This design was run with a modified .lib file in place of the original IHP SG13G2 PDK's. Gate delays, capacitances and power were changed (see the excerpt below), so these are not the results of the original IHP SG13G2. The PDK's .lef, .gds and wire RC files are unchanged.

<file path="config.mk">
export PLATFORM = ihp-sg13g2
export DESIGN_NAME = logic_unit_pipe
export DESIGN_NICKNAME = d
export VERILOG_FILES = /design/src/rtl/logic_unit_pipe.sv
export SDC_FILE = /design/constraint.sdc
export NUM_CORES = 1
export LEC_CHECK = 0
export BUFFER_PORTS_ARGS = -buffer_cell sg13g2_buf_2
export CORE_ASPECT_RATIO = 1.75
export CORE_UTILIZATION = 60
export DETAILED_ROUTE_END_ITERATION = 8
export LIB_FILES = /design/modified/sg13g2_stdcell_typ_1p20V_25C.lib
export PLACE_DENSITY_LB_ADDON = 0.3
export SKIP_CTS_REPAIR_TIMING = 1
export SYNTH_ARGS = -nofsm -noshare
export SYNTH_HDL_FRONTEND = slang
export SYNTH_SLANG_ARGS = --single-unit
</file>
<file path="constraint.sdc">
create_clock -name clk -period 6.3 [get_ports clk]
set_input_delay 0.315 -clock clk [delete_from_list [all_inputs] [get_ports clk]]
set_output_delay 0.315 -clock clk [all_outputs]
set_load 0.1 [all_outputs]
</file>
<file path="src/rtl/logic_unit_pipe.sv">
// Two-stage valid/ready bitwise logic unit with zero and parity flags.
// Stage 1 holds operands and select; stage 2 holds the registered result and flags.
module logic_unit_pipe #(
   parameter int WIDTH = 32
) (
   input  logic             clk,
   input  logic             rst,
   input  logic             flush,
   input  logic             in_valid,
   output logic             in_ready,
   input  logic [WIDTH-1:0] Ai,
   input  logic [WIDTH-1:0] Bi,
   input  logic [2:0]       sel,
   output logic             out_valid,
   input  logic             out_ready,
   output logic [WIDTH-1:0] Ei,
   output logic             zero,
   output logic             parity
);

   logic [WIDTH-1:0] a_r;
   logic [WIDTH-1:0] b_r;
   logic [2:0]       sel_r;
   logic             s1_valid_r;
   logic             out_valid_r;
   logic [WIDTH-1:0] ei_r;
   logic             zero_r;
   logic             parity_r;

   logic             s2_free_s;
   logic             s1_adv_s;
   logic             in_ready_s;
   logic             in_fire_s;
   logic [WIDTH-1:0] result_s;

   function automatic logic [WIDTH-1:0] op_f(input logic [WIDTH-1:0] a,
                                             input logic [WIDTH-1:0] b,
                                             input logic [2:0]       s);
      logic [WIDTH-1:0] r;
      case (s)
         3'b000:  r = a & b;
         3'b001:  r = a | b;
         3'b010:  r = a ^ b;
         3'b011:  r = ~a;
         3'b100:  r = ~(a & b);
         3'b101:  r = ~(a | b);
         3'b110:  r = ~(a ^ b);
         3'b111:  r = b;
         default: r = {WIDTH{1'b0}};
      endcase
      return r;
   endfunction

   function automatic logic parity_f(input logic [WIDTH-1:0] v);
      return ^v;
   endfunction

   // Handshake control; in_ready is combinational from out_ready by design.
   always_comb begin
      s2_free_s  = !out_valid_r || out_ready;
      s1_adv_s   = s1_valid_r && s2_free_s;
      in_ready_s = !s1_valid_r || s2_free_s;
      in_fire_s  = in_valid && in_ready_s;
      result_s   = op_f(a_r, b_r, sel_r);
   end

   // Stage 1: operand capture.
   always_ff @(posedge clk or posedge rst) begin
      if (rst) begin
         s1_valid_r <= 1'b0;
         a_r        <= {WIDTH{1'b0}};
         b_r        <= {WIDTH{1'b0}};
         sel_r      <= 3'b000;
      end else begin
         if (flush) begin
            s1_valid_r <= 1'b0;
         end else if (in_fire_s) begin
            s1_valid_r <= 1'b1;
         end else if (s1_adv_s) begin
            s1_valid_r <= 1'b0;
         end else begin
            s1_valid_r <= s1_valid_r;
         end
         if (in_fire_s && !flush) begin
            a_r   <= Ai;
            b_r   <= Bi;
            sel_r <= sel;
         end
      end
   end

   // Stage 2: result and flags; held while the consumer stalls.
   always_ff @(posedge clk or posedge rst) begin
      if (rst) begin
         out_valid_r <= 1'b0;
         ei_r        <= {WIDTH{1'b0}};
         zero_r      <= 1'b0;
         parity_r    <= 1'b0;
      end else begin
         if (flush) begin
            out_valid_r <= 1'b0;
         end else if (s1_adv_s) begin
            out_valid_r <= 1'b1;
         end else begin
            out_valid_r <= out_valid_r && !out_ready;
         end
         if (s1_adv_s && !flush) begin
            ei_r     <= result_s;
            zero_r   <= (result_s == {WIDTH{1'b0}});
            parity_r <= parity_f(result_s);
         end
      end
   end

   assign in_ready  = in_ready_s;
   assign out_valid = out_valid_r;
   assign Ei        = ei_r;
   assign zero      = zero_r;
   assign parity    = parity_r;

endmodule

</file>
<file path="ihp-sg13g2_excerpts/config.mk">
# From ihp-sg13g2/config.mk (excerpt)
# A value set with ?= is a default, which the design's own settings replace.
export DONT_USE_CELLS += \
sg13g2_lgcp_1 \
sg13g2_sighold \
sg13g2_slgcp_1 \
sg13g2_dfrbp_2
export IO_PLACER_V ?= Metal2
export IO_PLACER_H ?= Metal3
export CORE_MARGIN ?= 17.5
export PLACE_DENSITY ?= 0.65
export MIN_ROUTING_LAYER    ?= Metal2
export MAX_ROUTING_LAYER    ?= Metal5
</file>
<file path="ihp-sg13g2_excerpts/tech.lef">
# From ihp-sg13g2/lef/sg13g2_tech.lef (excerpt)
LAYER Metal2
  TYPE ROUTING ;
  DIRECTION VERTICAL ;
  PITCH 0.48 ;
  WIDTH 0.20 ;
END Metal2
LAYER Metal3
  TYPE ROUTING ;
  DIRECTION HORIZONTAL ;
  PITCH 0.42 ;
  WIDTH 0.20 ;
END Metal3
LAYER Metal4
  TYPE ROUTING ;
  DIRECTION VERTICAL ;
  PITCH 0.48 ;
  WIDTH 0.20 ;
END Metal4
LAYER Metal5
  TYPE ROUTING ;
  DIRECTION HORIZONTAL ;
  PITCH 0.42 ;
  WIDTH 0.20 ;
END Metal5
# From ihp-sg13g2/lef/sg13g2_stdcell.lef (excerpt)
SITE CoreSite
  CLASS CORE ;
  SIZE 0.48 BY 3.78 ;
END CoreSite
</file>
<file path="ihp-sg13g2_excerpts/setRC.tcl">
# From ihp-sg13g2/setRC.tcl (excerpt)
# kohm/um and pF/um, for estimates until the routed wires are extracted.
set_layer_rc -layer Metal2 -resistance 2.53519E-03 -capacitance 1.69121E-04
set_layer_rc -layer Metal3 -resistance 1.54329E-03 -capacitance 1.82832E-04
set_layer_rc -layer Metal4 -resistance 6.31424E-04 -capacitance 1.66454E-04
set_layer_rc -layer Metal5 -resistance 6.84051E-04 -capacitance 8.57431E-05
set_wire_rc -signal -resistance 2.07259E-03 -capacitance 1.73072E-04
set_wire_rc -clock -resistance 2.48603E-03 -capacitance 1.44812E-04
</file>
<file path="ihp-sg13g2_excerpts/modified/cells.lib">
/* modified .lib: these are not the original PDK's values */
/* Excerpt of the modified library that the flow read. It holds, for a selection of cell families,
   the type with the most instances after synthesis of the first run. It also covers part of the
   worst setup path after synthesis of the first run. Delay tables are given for some arcs of that
   path, cut to the rows and columns near its slews and loads. Where several tables fit an arc's
   edges, the slowest sets its delay; tables that set no delay on this path are left out. Further
   tables are examples, with their first few index points only. Everything else is left out. */
/* /design/modified/sg13g2_stdcell_typ_1p20V_25C.lib (modified) */
library (sg13g2_stdcell_typ_1p20V_25C) {
  delay_model : table_lookup;
  capacitive_load_unit (1,pf);
  leakage_power_unit : "1pW";
  time_unit : "1ns";
  voltage_unit : "1V";
  nom_voltage : 1.2;
  power_lut_template (POWER_7x7ds1) {
    variable_1 : input_transition_time;
    variable_2 : total_output_net_capacitance;
  }
  lu_table_template (TIMING_DELAY_7x7ds1) {
    variable_1 : input_net_transition;
    variable_2 : total_output_net_capacitance;
  }
  power_lut_template (passive_POWER_7x1ds1) {
    variable_1 : input_transition_time;
  }
  cell (sg13g2_a22oi_1) {
    area : 10.8486;
    cell_leakage_power : 74.9871;
    pin (Y) {
      direction : "output";
      function : "!((A1*A2)+(B1*B2))";
      timing () {
        related_pin : "A1";
        timing_sense : negative_unate;
        timing_type : combinational;
        cell_rise (TIMING_DELAY_7x7ds1) {
          index_1 ("0.0186, 0.0966, 0.174");
          index_2 ("0.001, 0.0234, 0.039");
          values ( \
            "0.0994986, 0.341412, 0.507363", \
            "0.150932, 0.402695, 0.569333", \
            "0.181517, 0.453705, 0.621834" \
          );
        }
      }
    }
    pin (A1) {
      direction : "input";
      capacitance : 0.00338293;
    }
    pin (A2) {
      direction : "input";
      capacitance : 0.0033743;
    }
    pin (B1) {
      direction : "input";
      capacitance : 0.00331128;
    }
    pin (B2) {
      direction : "input";
      capacitance : 0.00328678;
    }
  }
  cell (sg13g2_and2_1) {
    area : 9.072;
    cell_leakage_power : 119.721;
    pin (X) {
      direction : "output";
      function : "(A*B)";
      timing () {
        related_pin : "A";
        timing_sense : positive_unate;
        timing_type : combinational;
        cell_rise (TIMING_DELAY_7x7ds1) {
          index_1 ("0.0186, 0.0966");
          index_2 ("0.001, 0.0234, 0.039");
          values ( \
            "0.136573, 0.278269, 0.368297", \
            "0.202884, 0.346585, 0.436456" \
          );
        }
      }
    }
    pin (A) {
      direction : "input";
      capacitance : 0.00292394;
    }
    pin (B) {
      direction : "input";
      capacitance : 0.00291654;
    }
  }
  cell (sg13g2_buf_1) {
    area : 7.2576;
    pin (X) {
      direction : "output";
      function : "A";
      timing () {
        related_pin : "A";
        timing_sense : positive_unate;
        timing_type : combinational;
        cell_rise (TIMING_DELAY_7x7ds1) {
          index_1 ("0.0186, 0.0966, 0.174, 0.3294, 0.6408");
          index_2 ("0.001, 0.0234, 0.039, 0.0648");
          values ( \
            "0.0859826, 0.199495, 0.274881, 0.399317", \
            "0.143546, 0.258164, 0.333674, 0.457914", \
            "0.179553, 0.295448, 0.370813, 0.495263", \
            "0.229931, 0.350678, 0.425902, 0.549789", \
            "0.297657, 0.430784, 0.505362, 0.629092" \
          );
        }
      }
    }
    pin (A) {
      direction : "input";
      capacitance : 0.00226339;
    }
  }
  cell (sg13g2_buf_2) {
    area : 9.072;
    cell_leakage_power : 125.266;
    pin (X) {
      direction : "output";
      function : "A";
    }
    pin (A) {
      direction : "input";
      capacitance : 0.00261926;
    }
  }
  cell (sg13g2_dfrbpq_1) {
    area : 48.9888;
    cell_leakage_power : 311.415;
    pin (Q) {
      direction : "output";
      function : "IQ";
      timing () {
        related_pin : "CLK";
        timing_sense : non_unate;
        timing_type : rising_edge;
        cell_rise (TIMING_DELAY_7x7ds1) {
          index_1 ("0.0186, 0.0966, 0.174");
          index_2 ("0.0648, 0.108, 0.18");
          values ( \
            "0.481541, 0.652486, 0.937309", \
            "0.535744, 0.706802, 0.991807", \
            "0.572246, 0.743251, 1.02814" \
          );
        }
      }
    }
    pin (CLK) {
      direction : "input";
      capacitance : 0.00415452;
      internal_power () {
        rise_power (passive_POWER_7x1ds1) {
          index_1 ("0.0186, 0.0966, 0.174");
          values ( \
            "0.0117096, 0.0113001, 0.0113281" \
          );
        }
      }
    }
    pin (D) {
      direction : "input";
      capacitance : 0.00212943;
    }
    pin (RESET_B) {
      direction : "input";
      capacitance : 0.00762999;
    }
    ff (IQ,IQN) {
      clear : "RESET_B'";
      clocked_on : "CLK";
      next_state : "D";
    }
  }
  cell (sg13g2_inv_1) {
    area : 5.4432;
    cell_leakage_power : 39.062;
    pin (Y) {
      direction : "output";
      function : "!(A)";
      timing () {
        related_pin : "A";
        timing_sense : negative_unate;
        timing_type : combinational;
        cell_rise (TIMING_DELAY_7x7ds1) {
          index_1 ("0.0186, 0.0966");
          index_2 ("0.001, 0.0234, 0.039");
          values ( \
            "0.0345487, 0.142627, 0.21527", \
            "0.0669201, 0.213997, 0.289535" \
          );
        }
      }
    }
    pin (A) {
      direction : "input";
      capacitance : 0.00338359;
    }
  }
  cell (sg13g2_mux2_1) {
    area : 18.144;
    cell_leakage_power : 125.633;
    pin (X) {
      direction : "output";
      function : "(!S*A0)+(S*A1)";
      timing () {
        related_pin : "S";
        timing_sense : negative_unate;
        timing_type : combinational;
        when : "(A0 * !A1)";
        cell_fall (TIMING_DELAY_7x7ds1) {
          index_1 ("0.174, 0.3294, 0.6408, 1.263");
          index_2 ("0.001, 0.0234");
          values ( \
            "0.303428, 0.40687", \
            "0.351338, 0.454928", \
            "0.421415, 0.525043", \
            "0.518474, 0.623229" \
          );
        }
      }
      internal_power () {
        related_pin : "S";
        rise_power (POWER_7x7ds1) {
          index_1 ("0.0186, 0.0966");
          index_2 ("0.001, 0.0234, 0.039");
          values ( \
            "0.00816909, 0.00851163, 0.00853638", \
            "0.00808689, 0.00841206, 0.00846462" \
          );
        }
      }
    }
    pin (A0) {
      direction : "input";
      capacitance : 0.00342008;
    }
    pin (A1) {
      direction : "input";
      capacitance : 0.00354807;
    }
    pin (S) {
      direction : "input";
      capacitance : 0.00621188;
    }
  }
  cell (sg13g2_nand2_1) {
    area : 7.2576;
    cell_leakage_power : 51.1847;
    pin (Y) {
      direction : "output";
      function : "!(A*B)";
    }
    pin (A) {
      direction : "input";
      capacitance : 0.00308795;
    }
    pin (B) {
      direction : "input";
      capacitance : 0.00318659;
    }
  }
  cell (sg13g2_nand2b_1) {
    area : 9.072;
    pin (Y) {
      direction : "output";
      function : "!(!A_N*B)";
      timing () {
        related_pin : "B";
        timing_sense : negative_unate;
        timing_type : combinational;
        cell_fall (TIMING_DELAY_7x7ds1) {
          index_1 ("0.3294, 0.6408");
          index_2 ("0.001, 0.0234");
          values ( \
            "0.13161, 0.349678", \
            "0.166425, 0.460961" \
          );
        }
      }
    }
    pin (A_N) {
      direction : "input";
      capacitance : 0.00239913;
    }
    pin (B) {
      direction : "input";
      capacitance : 0.00323715;
    }
  }
  cell (sg13g2_nor2_1) {
    area : 7.2576;
    cell_leakage_power : 77.1189;
    pin (Y) {
      direction : "output";
      function : "!(A+B)";
      timing () {
        related_pin : "A";
        timing_sense : negative_unate;
        timing_type : combinational;
        cell_rise (TIMING_DELAY_7x7ds1) {
          index_1 ("0.0186, 0.0966");
          index_2 ("0.001, 0.0234, 0.039");
          values ( \
            "0.0520154, 0.214417, 0.325743", \
            "0.0813571, 0.25301, 0.36471" \
          );
        }
      }
    }
    pin (A) {
      direction : "input";
      capacitance : 0.00352719;
    }
    pin (B) {
      direction : "input";
      capacitance : 0.00338611;
    }
  }
  cell (sg13g2_o21ai_1) {
    area : 9.072;
    cell_leakage_power : 113.976;
    pin (Y) {
      direction : "output";
      function : "!((A1+A2)*B1)";
      timing () {
        related_pin : "A1";
        timing_sense : negative_unate;
        timing_type : combinational;
        cell_rise (TIMING_DELAY_7x7ds1) {
          index_1 ("0.0186, 0.0966");
          index_2 ("0.001, 0.0234");
          values ( \
            "0.100262, 0.33544", \
            "0.143022, 0.384048" \
          );
        }
      }
      internal_power () {
        related_pin : "B1";
        rise_power (POWER_7x7ds1) {
          index_1 ("0.0186, 0.0966, 0.174");
          index_2 ("0.001, 0.0234, 0.039");
          values ( \
            "0.00153626, 0.00200214, 0.00199522", \
            "0.00139714, 0.00178803, 0.00182338", \
            "0.00153165, 0.00165681, 0.0017805" \
          );
        }
      }
    }
    pin (A1) {
      direction : "input";
      capacitance : 0.00424815;
    }
    pin (A2) {
      direction : "input";
      capacitance : 0.00420916;
    }
    pin (B1) {
      direction : "input";
      capacitance : 0.00404413;
    }
  }
  cell (sg13g2_or2_1) {
    area : 9.072;
    pin (X) {
      direction : "output";
      function : "(A+B)";
      timing () {
        related_pin : "B";
        timing_sense : positive_unate;
        timing_type : combinational;
        cell_fall (TIMING_DELAY_7x7ds1) {
          index_1 ("0.0966, 0.174, 0.3294");
          index_2 ("0.039, 0.0648, 0.108");
          values ( \
            "0.309921, 0.391561, 0.527162", \
            "0.344347, 0.426436, 0.562318", \
            "0.39554, 0.477946, 0.614306" \
          );
        }
      }
    }
    pin (A) {
      direction : "input";
      capacitance : 0.003555;
    }
    pin (B) {
      direction : "input";
      capacitance : 0.00330785;
    }
  }
  cell (sg13g2_or3_1) {
    area : 12.7008;
    cell_leakage_power : 58.523;
    pin (X) {
      direction : "output";
      function : "(A+B+C)";
    }
    pin (A) {
      direction : "input";
      capacitance : 0.00373569;
    }
    pin (B) {
      direction : "input";
      capacitance : 0.00363979;
    }
    pin (C) {
      direction : "input";
      capacitance : 0.00346044;
    }
  }
  cell (sg13g2_xnor2_1) {
    area : 14.5152;
    cell_leakage_power : 130.494;
    pin (Y) {
      direction : "output";
      function : "!(A^B)";
      timing () {
        related_pin : "A";
        timing_sense : non_unate;
        timing_type : combinational;
        cell_rise (TIMING_DELAY_7x7ds1) {
          index_1 ("0.0186, 0.0966, 0.174");
          index_2 ("0.001, 0.0234, 0.039");
          values ( \
            "0.070171, 0.240475, 0.356488", \
            "0.1057, 0.281972, 0.398454", \
            "0.127771, 0.317813, 0.435301" \
          );
        }
      }
    }
    pin (A) {
      direction : "input";
      capacitance : 0.00803916;
    }
    pin (B) {
      direction : "input";
      capacitance : 0.00727628;
    }
  }
}
</file>
Results with the modified .lib:
### Use of the excerpt's cells after synthesis of the first run

Instances and area:

| cell | count | area (sq um) |
|---|---|---|
| o21ai_1 | 182 | 1651.1 |
| dfrbpq_1 | 103 | 5045.8 |
| mux2_1 | 100 | 1814.4 |
| a22oi_1 | 60 | 650.9 |
| buf_2 | 37 | 335.7 |
| nand2_1 | 35 | 254.0 |
| xnor2_1 | 30 | 435.5 |
| inv_1 | 30 | 163.3 |
| or3_1 | 27 | 342.9 |
| and2_1 | 25 | 226.8 |
| buf_1 | 18 | 130.6 |
| nor2_1 | 10 | 72.6 |
| nand2b_1 | 2 | 18.1 |
| or2_1 | 1 | 9.1 |
| types not in the excerpt (16) | 175 | 2467.6 |
| all cells | 835 | 13618.4 |

### Slew, load and delay along the worst setup path after synthesis of the first run

OpenSTA, ideal clock, no wires.

| launch | value |
|---|---|
| kind | flip-flop to flip-flop |
| clock arrival at the launching flip-flop | 0.0000 ns |

Arcs:

| cell | pins | transitions | slew at the input (ns) | load (pF) | cell delay (ns) |
|---|---|---|---|---|---|
| dfrbpq_1 | CLK -> Q | rise -> rise | 0.0000 | 0.1034 | 0.6212 |
| nand2b_1 | B -> Y | rise -> fall | 0.6058 | 0.0096 | 0.2720 |
| or2_1 | B -> X | fall -> fall | 0.1960 | 0.1063 | 0.5645 |
| nand3b_1 | B -> Y | fall -> rise | 0.4699 | 0.0023 | 0.1581 |
| buf_1 | A -> X | rise -> rise | 0.1393 | 0.0092 | 0.2055 |
| buf_1 | A -> X | rise -> rise | 0.0880 | 0.0508 | 0.3838 |
| buf_1 | A -> X | rise -> rise | 0.3705 | 0.0627 | 0.5501 |
| mux2_1 | S -> X | rise -> fall | 0.4557 | 0.0021 | 0.3850 |

| at the end point | value |
|---|---|
| arrival time | 3.1402 ns |
| data required time | 6.1133 ns |
| path slack | 2.9731 ns |

Results with the modified .lib:
==> results of run 1 <==
-- final timing paths --
| path | slack, ps | end |
|---|---|---|
| min in group asynchronous | 400 | a_r[0] |
| max in group asynchronous | 4060 | Ei[29] |
| min reg2reg | 450 | zero |
| max reg2reg | 1560 | parity |
| max | 1560 | parity |
| min | 60 | a_r[16] |
-- state kept, by name (all words and copies together), names as in the netlist --
signal	flops
sel_r	3
out_valid	1
b_r	32
parity	1
s1_valid_r	1
a_r	32
Ei	32
zero	1
-- layout make-up --
type / instances / area, sq um
clock buffers: 26 / 880.0
fillers: 1096 / 7352
inverters: 32 / 188.7
multi-input cells: 596 / 6837
flip-flops and latches: 103 / 5046
repair buffers: 242 / 1963
-- worst reg2reg max path: stages, from the launching register on --
cell and delay, ps:
dfrbpq_1 500, buf_1 450, buf_1 420, buf_1 400
buf_1 380, buf_1 360, o21ai_1 180, o21ai_1 110
a22oi_1 200, o21ai_1 380, xor2_1 270, xnor2_1 200
xnor2_1 190, xnor2_1 200, xnor2_1 150, o21ai_1 150
-- kinds of logic after synthesis --
logic type | Yosys count
simple gates | 127
mux | 100
buf+inv | 136
xor+xnor | 38
compound gates | 331
flops | 103
-- stage by stage --
step                      worst slack (ps)  hold WS (ps)  std cells
after detailed placement              1684         417.4        972
final                                 1558         55.31        999
after floorplan                      985.8         405.6        835
after global routing                  1263         5.338        999
after CTS                             1600        -25.47        998
after global placement                1868         421.5        972
-- report_power, final --
group	switching [mW]	total [mW]	internal, mW
Combinational	0.784	1.12	0.334
Sequential	0.0822	1.20	1.11
Clock	0.232	0.649	0.416
-- routing by layer --
| layer | share of wire (%) | wire (um) | track usage (%) | vias to the layer above |
|---|---|---|---|---|
| Metal1 | - | - | - | 3383 |
| Metal4 | 8.1 | 2238 | 0.2975 | 3 |
| Metal3 | 38 | 10620 | 13.98 | 384 |
| Metal5 | 0.087 | 24 | 0 | - |
| Metal2 | 53 | 14750 | 30.32 | 3106 |
-- cell usage in the layout, fill, tap and decap left out, types with 2 or more instances in the layout --
| cell | instances |
|---|---|
| o21ai_1 | 182 |
| buf_1 | 132 |
| buf_2 | 109 |
| dfrbpq_1 | 103 |
| mux2_1 | 100 |
| a22oi_1 | 60 |
| a21oi_1 | 50 |
| nand2_1 | 35 |
| a21o_1 | 33 |
| inv_1 | 30 |
| xnor2_1 | 30 |
| or3_1 | 27 |
| and2_1 | 25 |
| buf_16 | 16 |
| nor2_1 | 10 |
| nand4_1 | 10 |
| buf_4 | 9 |
| nor2b_1 | 8 |
| xor2_1 | 8 |
| a221oi_1 | 6 |
| nand3b_1 | 3 |
| nand2b_1 | 2 |
| nor3_1 | 2 |
| nor4_1 | 2 |
==> impl_metrics.ini, run 1 <==
[setup_path]
ff2ff_path_depth = 15
arrival_ps = 5100
critPathMaxFanout = 8
worst_path_largest_cell_delay_ps = 500
critical_path_class = flip-flop to flip-flop
path_cells = buf_1, buf_1, buf_1, buf_1, buf_1, o21ai_1, o21ai_1, a22oi_1, o21ai_1, xor2_1, xnor2_1, xnor2_1, xnor2_1, xnor2_1, o21ai_1
cp.buffers_inverters = 5
crit_cells = 15
critPathTopFamily = buffers and inverters
setup.worst_path.start = sel_r[2]
cp.required_ps = 6660
startpoint_type = flip-flop
end_kind = flip-flop
r2r_start = sel_r[2]
crit_path_top_delay_cell = dfrbpq_1
cp_common_cell = buf_1

[logic_synthesis]
synthTopCellsByCount = o21ai_1 (182), dfrbpq_1 (103), mux2_1 (100), a22oi_1 (60), a21oi_1 (50)
ys_ff_latch = 103
seq_area_frac_synth_pct = 37.05
synth_ff_type = dfrbpq_1
yosysUniqueCellTypes = 30
yosys.area.top_type = dfrbpq_1
synthTopCellsByArea = dfrbpq_1 (37%), mux2_1 (13%), o21ai_1 (12%)
yosys_warnings = 1
synth_cells = 835
synth_top_area_share_pct = 37.05
synthMuxAreaShare_pct = 13.32
synthXorXnorAreaFrac_pct = 4.050
syn_nets = 907
syn_area_sq_um = 13620
syn_avg_cell_area_sq_um = 16.31
synth_comb_area_leader = compound AO/OA/AOI/OAI gates
synthSimpleGateAreaFrac_pct = 8.860
synth.most_common_cell = o21ai_1
synth_compound_area_share_pct = 23.95

[timing]
period_needed_ps = 4742
hold_viol_final = 0
tns_ps = 0
grt_setup_unrepaired = no
fin_skew_ps = 6.649
tightest_slew_ps = 672.5
finalMaxSlewViolations = 0
setup_viol = 0
drv_fanout = 1
max_freq_mhz = 210.9
finalCritPeriodShare_pct = 75.26
relSlewSlack_pct = 73.18

[clock_network]
cts_root_buf = buf_8
path_clk_slew_ps = 70
cts_tree = done
clock_latency_ps = 570
cts_max_level = 4
clk_path_buf_depth = 2
clock-sinks = 103
numCtsBuffers = 17

[floorplanning]
tap_cells = 0
dieArea_sq_um = 34890
core_sq_um = 22270
start_util_pct = 61.17
die_w_um = 148.9
die_h_um = 234.3
io_pins = 108
row_count = 52

[worst_hold_path]
min_from = Ai[16]
hold_depth = 2
holdCritPathClass = input pin to flip-flop

[grt]
antenna_found_initial = 0
grt_pass1_wl_um = 42550
grt_max_degree = 17
grt_pass1_vias = 6264
overflow = 0
grt_usage_pct = 10.71

[outcome]
violations = fanout limit
status = complete, but fails checks

[pwr]
peakVddDrop_mv = 2.558
finalPower_mw = 2.962
power.density_nw_per_um2 = 198.6
leakagePower_nw = 365.8

[drt]
drc = 0
dr.pass1.iters = 5
drt-total-wl_um = 27640
first_iter_violations = 549
wl_per_cell_um = 27.66
vias = 6876
drt-vias-per-instance = 6.883
drt.antenna.violating_nets = 0

[place]
place.gp.congestion = 0.4962
port-buffer-count = 107
dpl_cell_area_sq_um = 14020
place_hpwl_um = 21590

[cells_and_area]
stdcell_area_sq_um = 14910
synthToLayoutAreaGrowth_pct = 9.498
diodes = 0
drive_gt1_share_pct = 13.91
fin_util_pct = 66.98
final_nets = 1064

[job]
maxCapViolCount = 0
Power figures use the tool's default switching activity.
==> inputs of run 2 (changes only) <==
Clock period 6.3 ns to 4.65 ns, I/O delays scaled along.
Results with the modified .lib:
==> impl_metrics.ini, run 2 (synthesis results as in run 1) <==
[outcome]
status = complete, but fails checks
violations = fanout limit

[drt]
first_iter_violations = 666
dr.pass1.iters = 5
drt-vias-per-instance = 6.713
drt.antenna.violating_nets = 0
wl_per_cell_um = 27.59
drc = 0
vias = 7216
drt-total-wl_um = 29660

[timing]
drv_fanout = 1
fin_skew_ps = 20.12
layout_setup_ws_ps = 450.5
tns_ps = 0
setup_viol = 0
period_needed_ps = 4199
finalMaxSlewViolations = 0
finalCritPeriodShare_pct = 90.31
relSlewSlack_pct = 72.13
max_freq_mhz = 238.1
hold_viol_final = 0
tightest_slew_ps = 698.8
grt_setup_unrepaired = no

[clock_network]
clk_path_buf_depth = 2
cts_max_level = 4
clock_latency_ps = 580
path_clk_slew_ps = 60
cts_tree = done
clock-sinks = 103
numCtsBuffers = 17
cts_root_buf = buf_8

[cells_and_area]
synthToLayoutAreaGrowth_pct = 17.84
final_nets = 1140
final_common_cell = o21ai_1
fin_util_pct = 72.08
layout_common_cells = o21ai_1 (182), buf_1 (139), buf_2 (115)
diodes = 0
drive_gt1_share_pct = 13.58

[setup_path]
critPathMaxFanout = 8
critical_path_class = flip-flop to flip-flop
end_kind = flip-flop
r2r_start = sel_r[2]
ff2ff_path_depth = 14
cp.required_ps = 5020
cp.buffers_inverters = 4
ff2ff_setup_slack_ps = 450
startpoint_type = flip-flop
r2r_end = parity
path_cells = buf_2, buf_1, buf_1, buf_1, o21ai_1, o21ai_1, a22oi_1, o21ai_1, xor2_1, xnor2_1, xnor2_1, xnor2_1, xnor2_1, o21ai_1
arrival_ps = 4570
critPathTopFamily = buffers and inverters
worst_path_largest_cell_delay_ps = 480
crit_path_top_delay_cell = dfrbpq_1

[worst_hold_path]
min_from = Ai[5]
hold_depth = 2
holdCritPathClass = input pin to flip-flop
min_to = a_r[5]

[floorplanning]
die_w_um = 148.9
start_util_pct = 61.17
core_sq_um = 22270
dieArea_sq_um = 34890
row_count = 52
io_pins = 108
tap_cells = 0
die_h_um = 234.3

[grt]
antenna_found_initial = 0
grt_pass1_vias = 6481
grt_usage_pct = 10.91
overflow = 0
grt_max_degree = 17
grt_pass1_wl_um = 43660

[place]
place_hpwl_um = 22270
port-buffer-count = 107
place_worst_setup_slack_ps = 491.1
place.gp.congestion = 0.5167

[pwr]
power.density_nw_per_um2 = 253.7
leakagePower_nw = 341.5
peakVddDrop_mv = 5.618

[job]
maxCapViolCount = 0
==> run 2: stage by stage <==
stage | cells | area, sq um | power [mW] | hold WS [ps]
3_5_place_dp | 985 | 14130 | 3.154 | 423.2
5_1_grt | 1075 | 16050 | 4.247 | -10.07
2_1_floorplan | 835 | 13620 | 2.920 | 323.1
3_3_place_gp | 984 | 14120 | 3.097 | 420.5
4_1_cts | 1011 | 15010 | 4.034 | -109.2
6_report | 1075 | 16050 | 4.072 | 13.00
==> run 2: cell type report <==
cell class / instances / area (sq um)
clock buffer: 26 / 880.0
fill: 991 / 6216
inverter: 32 / 190.5
multi-input combinational: 596 / 6837
sequential: 103 / 5046
timing repair buffer: 318 / 3097
==> run 2: worst max-delay path by stage <==
stage,start,end,slack [ps],cells past startpoint
after floorplan,out_valid,a_r[30],1320,7
after global placement,sel_r[2],parity,730,14
after detailed placement,sel_r[2],parity,490,14
after CTS,sel_r[2],parity,480,14
after global routing,sel_r[2],parity,190,14
final,sel_r[2],parity,450,14
==> run 2: power breakdown <==
part | internal, mW | switching (mW)
Sequential | 1.51 | 0.119
Combinational | 0.485 | 1.08
Clock | 0.565 | 0.317
Total | 2.56 | 1.52
==> run 2: metal layers <==
layer	up-vias	track usage, %	wire (um)
Metal2	3249	29.68	15860
Metal3	430	14.47	10970
Metal5	-	0	32
Metal4	4	1.242	2790
Metal1	3533	-	-
==> inputs of run 3 (changes only) <==
--- a/config.mk
+++ b/config.mk
@@ -12,5 +12,4 @@
 export LIB_FILES = /design/modified/sg13g2_stdcell_typ_1p20V_25C.lib
 export PLACE_DENSITY_LB_ADDON = 0.3
-export SKIP_CTS_REPAIR_TIMING = 1
 export SYNTH_ARGS = -nofsm -noshare
 export SYNTH_HDL_FRONTEND = slang
==> constraint.sdc (replaced) <==
create_clock -name clk -period 4 [get_ports clk]
set_input_delay 0.4 -clock clk [delete_from_list [all_inputs] [get_ports clk]]
set_output_delay 0.4 -clock clk [all_outputs]
set_load 0.1 [all_outputs]
Results with the modified .lib:
==> impl_metrics.ini, run 3 (synthesis results as in run 1) <==
[clock_network]
clk_path_buf_depth = 2
path_clk_slew_ps = 70
cts_max_level = 4
cts_tree = done
numCtsBuffers = 17
cts_root_buf = buf_8
clock-sinks = 103
clock_latency_ps = 570

[setup_path]
r2r_start = sel_r[2]
cp.required_ps = 4390
critical_path_class = flip-flop to flip-flop
startpoint_type = flip-flop
arrival_ps = 4130
ff2ff_path_depth = 12
ff2ff_setup_slack_ps = 250
critPathMaxFanout = 8
end_kind = flip-flop
r2r_end = zero

[floorplanning]
core_sq_um = 22270
tap_cells = 0
io_pins = 108
start_util_pct = 61.17
die_h_um = 234.3
dieArea_sq_um = 34890
row_count = 52
die_w_um = 148.9

[cells_and_area]
final_nets = 1105
stdcell_count = 1040
final_common_cell = o21ai_1
diodes = 0
drive_gt1_share_pct = 14.42
fin_util_pct = 68.56
synthToLayoutAreaGrowth_pct = 12.08
layout_common_cells = o21ai_1 (182), buf_1 (164), buf_2 (116)

[timing]
finalCritPeriodShare_pct = 93.66
grt_setup_unrepaired = no
fin_skew_ps = 11.61
tightest_slew_ps = 570.4
setup_viol = 0
drv_fanout = 1
max_freq_mhz = 266.9
holdWs_ps = 87.06
finalMaxSlewViolations = 0
hold_viol_final = 0
relSlewSlack_pct = 77.25
period_needed_ps = 3746
tns_ps = 0
layout_setup_ws_ps = 253.6

[drt]
drt-vias-per-instance = 6.917
first_iter_violations = 721
wl_per_cell_um = 28.24
vias = 7194
drt.antenna.violating_nets = 0
dr.pass1.iters = 5
drc = 0
drt-total-wl_um = 29370

[pwr]
p_seq_share_pct = 39.9
p_int_mw = 2.966
pwr-share-clk_pct = 21.8
pwr-share-comb_pct = 38.3
peakVddDrop_mv = 19.40
p_sw_mw = 1.757
swShare_pct = 37.20
leakagePower_nw = 355.9
power.density_nw_per_um2 = 309.4

[grt]
use_metal4_pct = 1.294
overflow = 0
grt_util_metal2_pct = 31.68
grt_pass1_vias = 6644
grt_usage_pct = 11.41
grt_pass1_wl_um = 45730
grt_max_degree = 17
antenna_found_initial = 0
grt-busiest-layer = Metal2
metal3_usage_pct = 14.63

[outcome]
status = complete, but fails checks
violations = fanout limit

[worst_hold_path]
hold_depth = 2
holdCritPathClass = input pin to flip-flop
min_to = out_valid
min_from = flush

[place]
place_worst_setup_slack_ps = 282.3
place_hpwl_um = 23380
place.gp.congestion = 0.5057
port-buffer-count = 107
dp_cells = 1012

[job]
maxCapViolCount = 0
-- run 3: worst max path at each step --
| stage | from | endpoint | slack, ps | depth (start not counted) |
|---|---|---|---|---|
| 6_report | sel_r[2] | zero | 250 | 12 |
| 5_1_grt | sel_r[2] | zero | 20 | 12 |
| 4_1_cts | sel_r[2] | parity | 250 | 13 |
| 3_5_place_dp | sel_r[2] | parity | 280 | 13 |
| 3_3_place_gp | sel_r[2] | parity | 480 | 13 |
| 2_1_floorplan | out_valid | a_r[30] | 670 | 7 |
-- run 3: area by class of cell --
cell class	instances	area [sq um]
Clock buffer	26	880.0
Fill cell	1074	7000
Inverter	32	190.5
Multi-Input combinational cell	596	6837
Sequential cell	103	5046
Timing Repair Buffer	283	2313
-- run 3: metrics by stage --
step	total power [mW]	instance area [sq um]
5_1_grt	4.934	15270
3_3_place_gp	3.634	14370
4_1_cts	4.722	15250
2_1_floorplan	3.395	13620
3_5_place_dp	3.697	14370
6_report	4.724	15270
-- run 3: critical path: stages, from the launching register on --
cell	delay [ps]
dfrbpq_1	420
buf_2	340
buf_1	350
buf_1	420
o21ai_1	150
o21ai_1	210
a22oi_1	220
o21ai_1	230
buf_1	320
nand4_1	240
nor4_1	270
nand4_1	250
nand2_1	120
-- run 3: layer usage --
metal   up-vias  routed length, um
Metal1     3468                  -
Metal2     3284              15620
Metal3      436              11070
Metal4        6               2637
Metal5        -                 37
-- run 3: what timing repair did --
| item | in CTS | in global routing |
|---|---|---|
| endpoints found under the setup margin | 0 | 1 |
| setup buffers | 0 | 2 |
| hold buffers | 0 | 0 |
| resized for setup | 0 | 0 |
-- run 3: power groups by stage --
stage | Combinational [mW] | Sequential, mW | Clock (mW)
final | 1.81 | 1.88 | 1.03
after global routing | 1.95 | 1.91 | 1.08
after CTS | 1.79 | 1.89 | 1.04
after detailed placement | 1.79 | 1.91 | 0
after global placement | 1.73 | 1.90 | 0
after floorplan | 1.13 | 2.26 | 0
